==> src/rtl/pcie_sym_pkg.sv <==
// ============================================================================
// pcie_sym_pkg : shared K codes, framer states and lane select encoding
// Rev 1.0
// ============================================================================
`default_nettype none

package pcie_sym_pkg;

  localparam logic [7:0] K_COM = 8'hBC;
  localparam logic [7:0] K_PAD = 8'hF7;
  localparam logic [7:0] K_SKP = 8'h1C;
  localparam logic [7:0] K_STP = 8'hFB;
  localparam logic [7:0] K_SDP = 8'h5C;
  localparam logic [7:0] K_END = 8'hFD;
  localparam logic [7:0] K_EDB = 8'hFE;
  localparam logic [7:0] K_FTS = 8'h3C;
  localparam logic [7:0] K_IDL = 8'h7C;

  localparam int unsigned OS_LEN = 4;

  typedef enum logic [2:0] {
    ST_IDLE  = 3'd0,
    ST_START = 3'd1,
    ST_DATA  = 3'd2,
    ST_END   = 3'd3,
    ST_SKPOS = 3'd4,
    ST_EIOS  = 3'd5,
    ST_EIDLE = 3'd6
  } state_t;

  typedef enum logic [1:0] {
    SEL_DATA  = 2'd0,
    SEL_KCODE = 2'd1,
    SEL_ZERO  = 2'd2
  } lane_sel_t;

  // Ordered sets open with COM; the remaining symbols are SKP or IDL.
  function automatic logic [7:0] os_symbol(input logic is_skp, input logic [1:0] idx);
    if (idx == 2'd0) begin
      return K_COM;
    end
    return is_skp ? K_SKP : K_IDL;
  endfunction

endpackage

`default_nettype wire

==> src/rtl/lane_sym_mux.sv <==
// ============================================================================
// lane_sym_mux : per-lane registered select between payload byte and K code
// Rev 1.0
// ============================================================================
`default_nettype none

module lane_sym_mux
  import pcie_sym_pkg::*;
(
  input  logic        clk,
  input  logic        reset,
  input  lane_sel_t   sel_i,
  input  logic [7:0]  data_i,
  input  logic [7:0]  kcode_i,
  output logic [7:0]  sym_o,
  output logic        k_o
);

  logic [7:0] sym_d, sym_q;
  logic       k_d, k_q;

  always_comb begin
    sym_d = kcode_i;
    k_d   = 1'b1;
    case (sel_i)
      SEL_DATA: begin
        sym_d = data_i;
        k_d   = 1'b0;
      end
      SEL_ZERO: begin
        sym_d = 8'h00;
        k_d   = 1'b0;
      end
      default: begin
        sym_d = kcode_i;
        k_d   = 1'b1;
      end
    endcase
  end

  always_ff @(posedge clk) begin
    if (reset) begin
      sym_q <= K_IDL;
      k_q   <= 1'b1;
    end else begin
      sym_q <= sym_d;
      k_q   <= k_d;
    end
  end

  assign sym_o = sym_q;
  assign k_o   = k_q;

endmodule

`default_nettype wire

==> src/rtl/tx_symbol_framer.sv <==
// ============================================================================
// tx_symbol_framer : frames TLP/DLLP beats into lane symbols, inserts SKP/EIOS
// Rev 1.0
// ============================================================================
`default_nettype none

module tx_symbol_framer
  import pcie_sym_pkg::*;
#(
  parameter int LANES        = 4,
  parameter int SKP_INTERVAL = 1180
) (
  input  logic                 clk,
  input  logic                 reset,
  input  logic                 pkt_valid,
  output logic                 pkt_ready,
  input  logic                 pkt_type,
  input  logic [8*LANES-1:0]   pkt_data,
  input  logic                 pkt_last,
  input  logic                 eidle_req,
  output logic [8*LANES-1:0]   lane_data,
  output logic [LANES-1:0]     lane_k,
  output logic                 in_eidle
);

  localparam int              CNT_W    = 12;
  localparam logic [CNT_W-1:0] SKP_LAST = CNT_W'(SKP_INTERVAL - 1);
  localparam logic [1:0]      OS_LAST  = 2'(OS_LEN - 1);

  state_t           state_q, state_d;
  logic             type_q, type_d;
  logic [1:0]       os_idx_q, os_idx_d;
  logic [CNT_W-1:0] skp_cnt_q, skp_cnt_d;
  logic             skp_pend_q, skp_pend_d;
  logic             pkt_ready_q, in_eidle_q;
  lane_sel_t        sel_d;
  logic [7:0]       k0_d, kn_d;
  logic             xfer;

  // pkt_ready_q always mirrors "state is DATA", so this is the handshake.
  assign xfer = pkt_valid && pkt_ready_q;

  always_comb begin
    state_d  = state_q;
    type_d   = type_q;
    os_idx_d = os_idx_q;
    sel_d    = SEL_KCODE;
    k0_d     = K_IDL;
    kn_d     = K_IDL;
    unique case (state_q)
      ST_IDLE: begin
        if (skp_pend_q) begin
          state_d  = ST_SKPOS;
          os_idx_d = 2'd0;
        end else if (eidle_req) begin
          state_d  = ST_EIOS;
          os_idx_d = 2'd0;
        end else if (pkt_valid) begin
          state_d = ST_START;
          type_d  = pkt_type;
        end
      end
      ST_START: begin
        k0_d    = type_q ? K_SDP : K_STP;
        kn_d    = K_PAD;
        state_d = ST_DATA;
      end
      ST_DATA: begin
        if (xfer) begin
          sel_d = SEL_DATA;
          if (pkt_last) begin
            state_d = ST_END;
          end
        end else begin
          k0_d    = K_EDB;
          kn_d    = K_PAD;
          state_d = ST_IDLE;
        end
      end
      ST_END: begin
        k0_d    = K_END;
        kn_d    = K_PAD;
        state_d = ST_IDLE;
      end
      ST_SKPOS: begin
        k0_d     = os_symbol(1'b1, os_idx_q);
        kn_d     = k0_d;
        os_idx_d = os_idx_q + 2'd1;
        if (os_idx_q == OS_LAST) begin
          state_d = ST_IDLE;
        end
      end
      ST_EIOS: begin
        k0_d     = os_symbol(1'b0, os_idx_q);
        kn_d     = k0_d;
        os_idx_d = os_idx_q + 2'd1;
        if (os_idx_q == OS_LAST) begin
          state_d = ST_EIDLE;
        end
      end
      ST_EIDLE: begin
        sel_d = SEL_ZERO;
        if (!eidle_req) begin
          state_d = ST_IDLE;
        end
      end
      default: begin
        state_d = ST_IDLE;
      end
    endcase
  end

  // SKP scheduling: free-running except while sending SKPOS or sitting in EIDLE.
  always_comb begin
    skp_cnt_d  = skp_cnt_q;
    skp_pend_d = skp_pend_q;
    if (state_q == ST_SKPOS) begin
      if (os_idx_q == OS_LAST) begin
        skp_cnt_d  = '0;
        skp_pend_d = 1'b0;
      end
    end else if ((state_q != ST_EIDLE) && !skp_pend_q) begin
      if (skp_cnt_q == SKP_LAST) begin
        skp_pend_d = 1'b1;
      end else begin
        skp_cnt_d = skp_cnt_q + 1'b1;
      end
    end
  end

  always_ff @(posedge clk) begin
    if (reset) begin
      state_q     <= ST_IDLE;
      type_q      <= 1'b0;
      os_idx_q    <= 2'd0;
      skp_cnt_q   <= '0;
      skp_pend_q  <= 1'b0;
      pkt_ready_q <= 1'b0;
      in_eidle_q  <= 1'b0;
    end else begin
      state_q     <= state_d;
      type_q      <= type_d;
      os_idx_q    <= os_idx_d;
      skp_cnt_q   <= skp_cnt_d;
      skp_pend_q  <= skp_pend_d;
      pkt_ready_q <= (state_d == ST_DATA);
      in_eidle_q  <= (state_d == ST_EIDLE);
    end
  end

  assign pkt_ready = pkt_ready_q;
  assign in_eidle  = in_eidle_q;

  for (genvar g = 0; g < LANES; g++) begin : g_lane
    logic [7:0] kcode;
    if (g == 0) begin : g_lead
      assign kcode = k0_d;
    end else begin : g_tail
      assign kcode = kn_d;
    end

    lane_sym_mux u_mux (
      .clk     (clk),
      .reset   (reset),
      .sel_i   (sel_d),
      .data_i  (pkt_data[8*g +: 8]),
      .kcode_i (kcode),
      .sym_o   (lane_data[8*g +: 8]),
      .k_o     (lane_k[g])
    );
  end

endmodule

`default_nettype wire

==> config.mk <==
export PLATFORM = ihp-sg13g2
export DESIGN_NAME = tx_symbol_framer
export DESIGN_NICKNAME = d
export VERILOG_FILES = /design/src/rtl/pcie_sym_pkg.sv /design/src/rtl/lane_sym_mux.sv /design/src/rtl/tx_symbol_framer.sv
export SDC_FILE = /design/constraint.sdc
export NUM_CORES = 1
export LEC_CHECK = 0
export ABC_AREA = 1
export BUFFER_PORTS_ARGS = -buffer_cell sg13g2_buf_2
export CAP_MARGIN = 20
export CORE_UTILIZATION = 51
export DETAILED_ROUTE_END_ITERATION = 16
export GPL_ROUTABILITY_DRIVEN = 0
export PLACE_DENSITY = 0.87
export SETUP_SLACK_MARGIN = 0.4
export SLEW_MARGIN = 20
export SYNTH_ARGS = -nofsm -noshare
export SYNTH_HDL_FRONTEND = slang
export SYNTH_SLANG_ARGS = --single-unit
export TNS_END_PERCENT = 100
==> constraint.sdc <==
create_clock -name clk -period 1.43 [get_ports clk]
set_input_delay 0.0715 -clock clk [delete_from_list [all_inputs] [get_ports clk]]
set_output_delay 0.0715 -clock clk [all_outputs]
set_load 0.005 [all_outputs]
==> results.py, run 1 <==
metrics = {
    "setup_path": {
        "r2r_slack_ns": 0.22,
        "crit_family": "simple AND/OR/NAND/NOR gates",
        "crit_top_cell": "nand2_2",
        "startpoint_type": "register",
        "crit_chain": "nand2_2, inv_1, nand2_2, nand2_2, nand2_2, buf_1, buf_2, nor2_1, nor2_1, nor3_1",
        "r2r_start": "os_idx_q[0]",
        "worstSetupPathType": "register to register",
        "crit_path_max_incr_delay_ns": 0.24,
        "cp_max_fo": 5,
        "cp_num_buf_inv": 3,
        "cp.required_ns": 1.54,
        "worstSetupEndpointType": "register",
        "cp.arrival_ns": 1.32,
        "critPathSlowestCell": "dfrbpq_1",
        "timing.rr.end": "skp_cnt_q[9]",
        "r2r_cells": 10,
        "crit_path_start": "os_idx_q[0]",
    },
    "sta": {
        "rsz0062_at_grt": "yes",
        "setup_tns_ns": 0,
        "hold_viol_final": 0,
        "skew_ns": 0.009445,
        "tightest_slew_ns": 0.2216,
        "period_needed_ns": 1.213,
        "slew_viol_final": 0,
        "post-route-period-util_pct": 84.85,
        "slew_headroom_pct": 91.16,
        "setup_viol": 0,
        "drv_fanout": 0,
        "max_freq_mhz": 824.2,
        "whs_ns": 0.009767,
    },
    "logic_synthesis": {
        "synth_cell_types": 23,
        "syn_area_sq_um": 4416,
        "ys_warn_count": 1,
        "synth_cells": 272,
        "synth-seq-area-share_pct": 59.90,
        "avgSynthCellArea_sq_um": 16.24,
        "synth_seq_cells": 54,
    },
    "power": {
        "leakage_nw": 168.8,
        "peakVddDrop_mv": 4.646,
        "powerDensity_nw_per_um2": 527.5,
    },
    "clock_tree": {
        "clk_pin_slew_ns": 0.05,
        "worstSkewPairLatency_ns": 0.24,
        "clock_path_buffers": 2,
        "cts_max_level": 3,
        "cts_made_buffers": 9,
        "cts.sinks": 54,
        "cts_root_buffer": "buf_4",
        "cts_tree": "done",
    },
    "place": {
        "dp_cells": 400,
        "port_buffers": 75,
        "detailed_place_hpwl_microns": 7074,
        "dpl-instance-area_sq_um": 5479,
    },
    "finish": {
        "final_cell_area_sq_um": 6682,
        "drive_above_1_share_pct": 34.91,
        "post-route-util_pct": 79.51,
        "fin_cells": 487,
        "num-nets-final": 520,
        "areaGrowthSynthToFinish_pct": 51.31,
        "final_cell_mix": "buf_2 (83), buf_1 (56), tiehi (54)",
        "fillers": 281,
        "final_common_cell": "buf_2",
        "num_antenna_cells": 0,
    },
    "run_status": {
        "status": "finished, final reports clean",
    },
    "drt": {
        "drtPass1Iterations": 5,
        "drt_iter0_markers": 263,
        "antenna_left": 0,
        "wl_metal2_microns": 7120,
        "viasPerCell": 5.532,
        "routed_wl_microns": 12520,
        "wl_metal3_microns": 4038,
        "num_vias": 2694,
        "dr.max_layer_used": "Metal5",
        "wl_per_cell_microns": 25.72,
        "drc": 0,
        "metal4_length_microns": 1353,
    },
    "die": {
        "dieArea_sq_um": 16400,
        "start_util_pct": 52.55,
        "num_io_pins": 76,
        "tap_cells": 0,
        "fp-row-count": 24,
        "die_h_microns": 128.1,
        "die_width_microns": 128.1,
        "core_sq_um": 8404,
    },
    "global_routing": {
        "grt.overflow.total": 0,
        "grt_pass1_wl_microns": 15130,
        "gr-usage-all-layers_pct": 8.473,
        "grt_max_degree": 9,
        "antenna_found_initial": 0,
        "grt_pass1_vias": 2344,
    },
    "worst_hold_path": {
        "hold_path.class": "input port to register",
        "min_from": "pkt_data[19]",
        "holdPathEnd": "g_lane[2].u_mux.sym_o[3]",
        "hold_depth": 3,
    },
    "job": {
        "drv_cap": 0,
    },
}
==> metrics by stage <==
step	power [mW]	worst slack, ns
6_report	3.525	0.2167
5_1_grt	3.655	0.1644
4_1_cts	3.373	0.3330
3_5_place_dp	2.729	0.1570
3_3_place_gp	2.706	0.2034
2_1_floorplan	2.518	0.3567
==> timing repair <==
action	CTS	global route
gates resized for setup	30	54
hold endpoints to repair	3	11
endpoints found under the setup margin	44	47
setup buffers	29	28
pin swaps	12	24
hold buffers	3	11
==> kinds of logic after synthesis <==
logic type	synth area share (%)
other	0.1643
flip-flops	59.90
AO/OA/AOI/OAI	12.77
buffers and inverters	6.903
AND/OR/NAND/NOR	20.26
==> registers in the layout, summed over array words and instances, names as in the netlist <==
| register | cells |
|---|---|
| skp_pend_q | 1 |
| skp_cnt_q | 12 |
| type_q | 1 |
| in_eidle | 1 |
| g_lane.u_mux.sym_o | 32 |
| g_lane.u_mux.k_o | 1 |
| state_q | 3 |
| pkt_ready | 1 |
| os_idx_q | 2 |
==> final cells by class <==
| cell class | instances | area, sq um | share of cell area [%] |
|---|---|---|---|
| tie cells | 54 | 391.9 | 5.865 |
| repair buffers | 156 | 1562 | 23.38 |
| clock inverters | 2 | 10.89 | 0.1629 |
| inverters | 41 | 243.1 | 3.638 |
| multi-input cells | 166 | 1638 | 24.52 |
| clock buffers | 14 | 166.9 | 2.498 |
| flip-flops and latches | 54 | 2669 | 39.94 |
==> worst max-delay path by stage <==
stage	to	slack, ns	cells after the start
after CTS	skp_cnt_q[11]	0.33	6
after detailed placement	skp_cnt_q[3]	0.16	9
after global routing	skp_cnt_q[9]	0.16	10
final	skp_cnt_q[9]	0.22	10
after floorplan	skp_cnt_q[11]	0.36	10
after global placement	g_lane[1].u_mux.sym_o[5]	0.20	9
==> layer usage <==
layer	vias up	GRT usage (%)
Metal5	-	0
Metal4	2	0.2336
Metal3	185	10.51
Metal2	1220	24.97
Metal1	1287	-
==> worst reg2reg max path, stage delays in order (launching register included) <==
cell	delay, ns
dfrbpq_1	0.24
nand2_2	0.10
inv_1	0.09
nand2_2	0.07
nand2_2	0.05
nand2_2	0.14
buf_1	0.11
buf_2	0.08
nor2_1	0.08
nor2_1	0.05
nor3_1	0.07
==> Yosys cell counts <==
cell type / n / area [sq um]
a21oi_1: 27 / 244.9
nand2_1: 29 / 210.5
nor3_2: 2 / 32.66
nand3_1: 9 / 81.65
dfrbpq_1: 54 / 2645
o21ai_1: 18 / 163.3
a21o_1: 8 / 101.6
inv_4: 1 / 10.89
nor3_1: 15 / 136.1
inv_1: 40 / 217.7
nor2_1: 37 / 268.5
nor2_2: 3 / 32.66
nand4_1: 1 / 10.89
tiehi: 1 / 7.258
and2_1: 2 / 18.14
buf_2: 2 / 18.14
nand2b_1: 3 / 27.22
nor2b_1: 1 / 9.072
nor4_1: 1 / 10.89
nand2_2: 4 / 43.55
and3_1: 1 / 12.70
a22oi_1: 5 / 54.24
buf_1: 8 / 58.06
==> where the power goes <==
part / switching (mW) / internal (mW) / total, mW
Sequential: 0.0554 / 2.21 / 2.26
Combinational: 0.372 / 0.271 / 0.643
Clock: 0.343 / 0.276 / 0.619
Note: power is estimated with default switching activity, not from simulation.
==> inputs of run 2 (changes only) <==
clock period = 1.2 ns   (was 1.43 ns; I/O delays follow)
==> run 2 against run 1 <==
Critical path type unchanged. Worst hold slack gained 0.0041 ns. Total power rose by 28%. The run now ends with negative setup slack unresolved. Die area stayed put. Sequential share of layout area down 3.4 points. Largest cell class unchanged. Routed wire length up 35%.
==> results.py, run 2 (same netlist as run 1, synthesis figures left out) <==
metrics = {
    "setup_path": {
        "r2r_cells": 12,
        "endpoint": "skp_cnt_q[5]",
        "crit_path_max_incr_delay_ns": 0.21,
        "r2r_slack_ns": -0.08,
        "worstSetupEndpointType": "register",
        "r2r_start": "state_q[1]",
        "startpoint_type": "register",
        "crit_path_start": "state_q[1]",
        "cp.required_ns": 1.32,
        "cp_max_fo": 5,
        "timing.rr.end": "skp_cnt_q[5]",
        "crit_chain": "inv_4, nand2_2, nor2_2, nand2_2, nand2_2, nand2_2, buf_2, buf_2, buf_8, inv_8, a21oi_2, nor3_2",
        "critPathSlowestCell": "dfrbpq_2",
        "cp.arrival_ns": 1.40,
        "worstSetupPathType": "register to register",
        "crit_top_cell": "nand2_2",
    },
    "clock_tree": {
        "cts_made_buffers": 9,
        "cts_root_buffer": "buf_4",
        "cts.sinks": 54,
        "clk_pin_slew_ns": 0.06,
        "clock_path_buffers": 2,
        "cts_max_level": 3,
        "cts_tree": "done",
        "worstSkewPairLatency_ns": 0.24,
    },
    "die": {
        "core_sq_um": 8404,
        "die_h_microns": 128.1,
        "fp-row-count": 24,
        "dieArea_sq_um": 16400,
        "die_width_microns": 128.1,
        "tap_cells": 0,
        "num_io_pins": 76,
        "start_util_pct": 52.55,
    },
    "power": {
        "pwr-share-comb_pct": 23.1,
        "p_sw_mw": 1.117,
        "leakage_nw": 151.9,
        "seq_power_share_pct": 59.8,
        "swShare_pct": 24.68,
        "p_clk_share_pct": 17.1,
        "powerDensity_nw_per_um2": 618.9,
        "internal_power_mw": 3.410,
        "peakVddDrop_mv": 10.76,
    },
    "worst_hold_path": {
        "hold_path.class": "input port to register",
    },
    "drt": {
        "antenna_left": 0,
        "num_vias": 3314,
        "wl_metal2_microns": 7922,
        "wl_metal3_microns": 6002,
        "drtPass1Iterations": 5,
        "viasPerCell": 6.460,
        "drt_iter0_markers": 431,
        "metal4_length_microns": 3011,
        "routed_wl_microns": 16970,
        "wl_per_cell_microns": 33.07,
        "drc": 0,
    },
    "global_routing": {
        "grt_pass1_wl_microns": 18730,
        "grt_max_degree": 9,
        "antenna_found_initial": 0,
        "grt.overflow.total": 0,
        "grt_pass1_vias": 2667,
        "gr-usage-all-layers_pct": 10.60,
    },
    "sta": {
        "setup_ws_ns": -0.08285,
        "rsz0062_at_grt": "yes",
        "slew_viol_final": 0,
        "post-route-period-util_pct": 106.9,
        "whs_ns": 0.01386,
        "drv_fanout": 0,
        "setup_viol": 28,
        "skew_ns": 0.006656,
        "max_freq_mhz": 779.5,
        "slew_headroom_pct": 90.02,
        "period_needed_ns": 1.283,
        "hold_viol_final": 0,
        "tightest_slew_ns": 0.2503,
    },
    "run_status": {
        "violations": "negative setup slack",
        "status": "finished, violations left",
    },
    "finish": {
        "num-nets-final": 546,
        "fillers": 194,
        "largest_reg_flops": 32,
        "num_antenna_cells": 0,
        "final_common_cell": "buf_2",
        "areaGrowthSynthToFinish_pct": 65.65,
        "drive_above_1_share_pct": 47.37,
        "final_cell_area_sq_um": 7316,
        "final_cell_mix": "buf_2 (98), tiehi (54), buf_1 (53)",
    },
    "place": {
        "port_buffers": 75,
        "dpl-instance-area_sq_um": 5563,
        "detailed_place_hpwl_microns": 7171,
    },
    "job": {
        "drv_cap": 0,
    },
}
## run 2: changes by cell type in the layout (fill, tap and decap cells not counted), sizes merged
cell / change
buf: +18
dlygate4sd3: +8
## run 2: area by class of cell
| type | instances | area [sq um] | area share (%) |
|---|---|---|---|
| flip-flops and latches | 54 | 2671 | 36.51 |
| repair buffers | 182 | 1949 | 26.64 |
| multi-input cells | 166 | 1862 | 25.45 |
| tie cells | 54 | 391.9 | 5.357 |
| inverters | 41 | 264.9 | 3.621 |
| clock buffers | 14 | 166.9 | 2.282 |
| clock inverters | 2 | 10.89 | 0.1488 |
## run 2: power groups by stage
stage	registers [mW]	logic, mW	clock network, mW
final	2.71	1.05	0.775
after detailed placement	2.72	0.548	0
after global placement	2.71	0.533	0
after floorplan	2.71	0.289	0
after global routing	2.71	1.10	0.838
after CTS	2.69	0.715	0.734
## run 2: through the flow
step | util [%] | std cells | total power [mW] | TNS, ns | worst slack (ns)
floorplan | - | 325 | 3.001 | 0 | 0.1307
global placement | 66.19 | 406 | 3.241 | 0 | 0.06522
detailed placement | 66.19 | 406 | 3.264 | -0.003447 | -0.003447
CTS | 77.61 | 476 | 4.137 | 0 | 0.09793
global route | 87.05 | 513 | 4.649 | -2.413 | -0.1613
finish | 87.05 | 513 | 4.527 | -0.9249 | -0.08285
## run 2: timing repair
action | in CTS | in global routing
endpoints found under the setup margin | 53 | 54
hold buffers | 8 | 14
pin swaps | 30 | 27
setup buffers | 46 | 23
endpoints found under the hold margin | 9 | 14
gates resized for setup | 76 | 81
## run 2: critical path, delay by kind of cell (launching register included)
family          cells  cell delay (ns)
compound gates      1             0.05
simple gates        6             0.54
flops               1             0.21
buf+inv             5             0.34
## run 2: per-layer routing
layer,GRT usage [%],up-vias,part of all wire [%]
Metal1,-,1340,-
Metal5,0,-,0.18
Metal4,2.074,7,18
Metal3,12.69,395,35
Metal2,30.08,1572,47
## run 2: how the worst min path moves through the flow
stage | start | endpoint | cells past startpoint
final | pkt_data[12] | g_lane[1].u_mux.sym_o[4] | 2
after global routing | pkt_data[12] | g_lane[1].u_mux.sym_o[4] | 2
after CTS | pkt_data[27] | g_lane[3].u_mux.sym_o[3] | 3
after detailed placement | reset | skp_cnt_q[4] | 2
after global placement | pkt_type | type_q | 3
after floorplan | pkt_type | type_q | 2
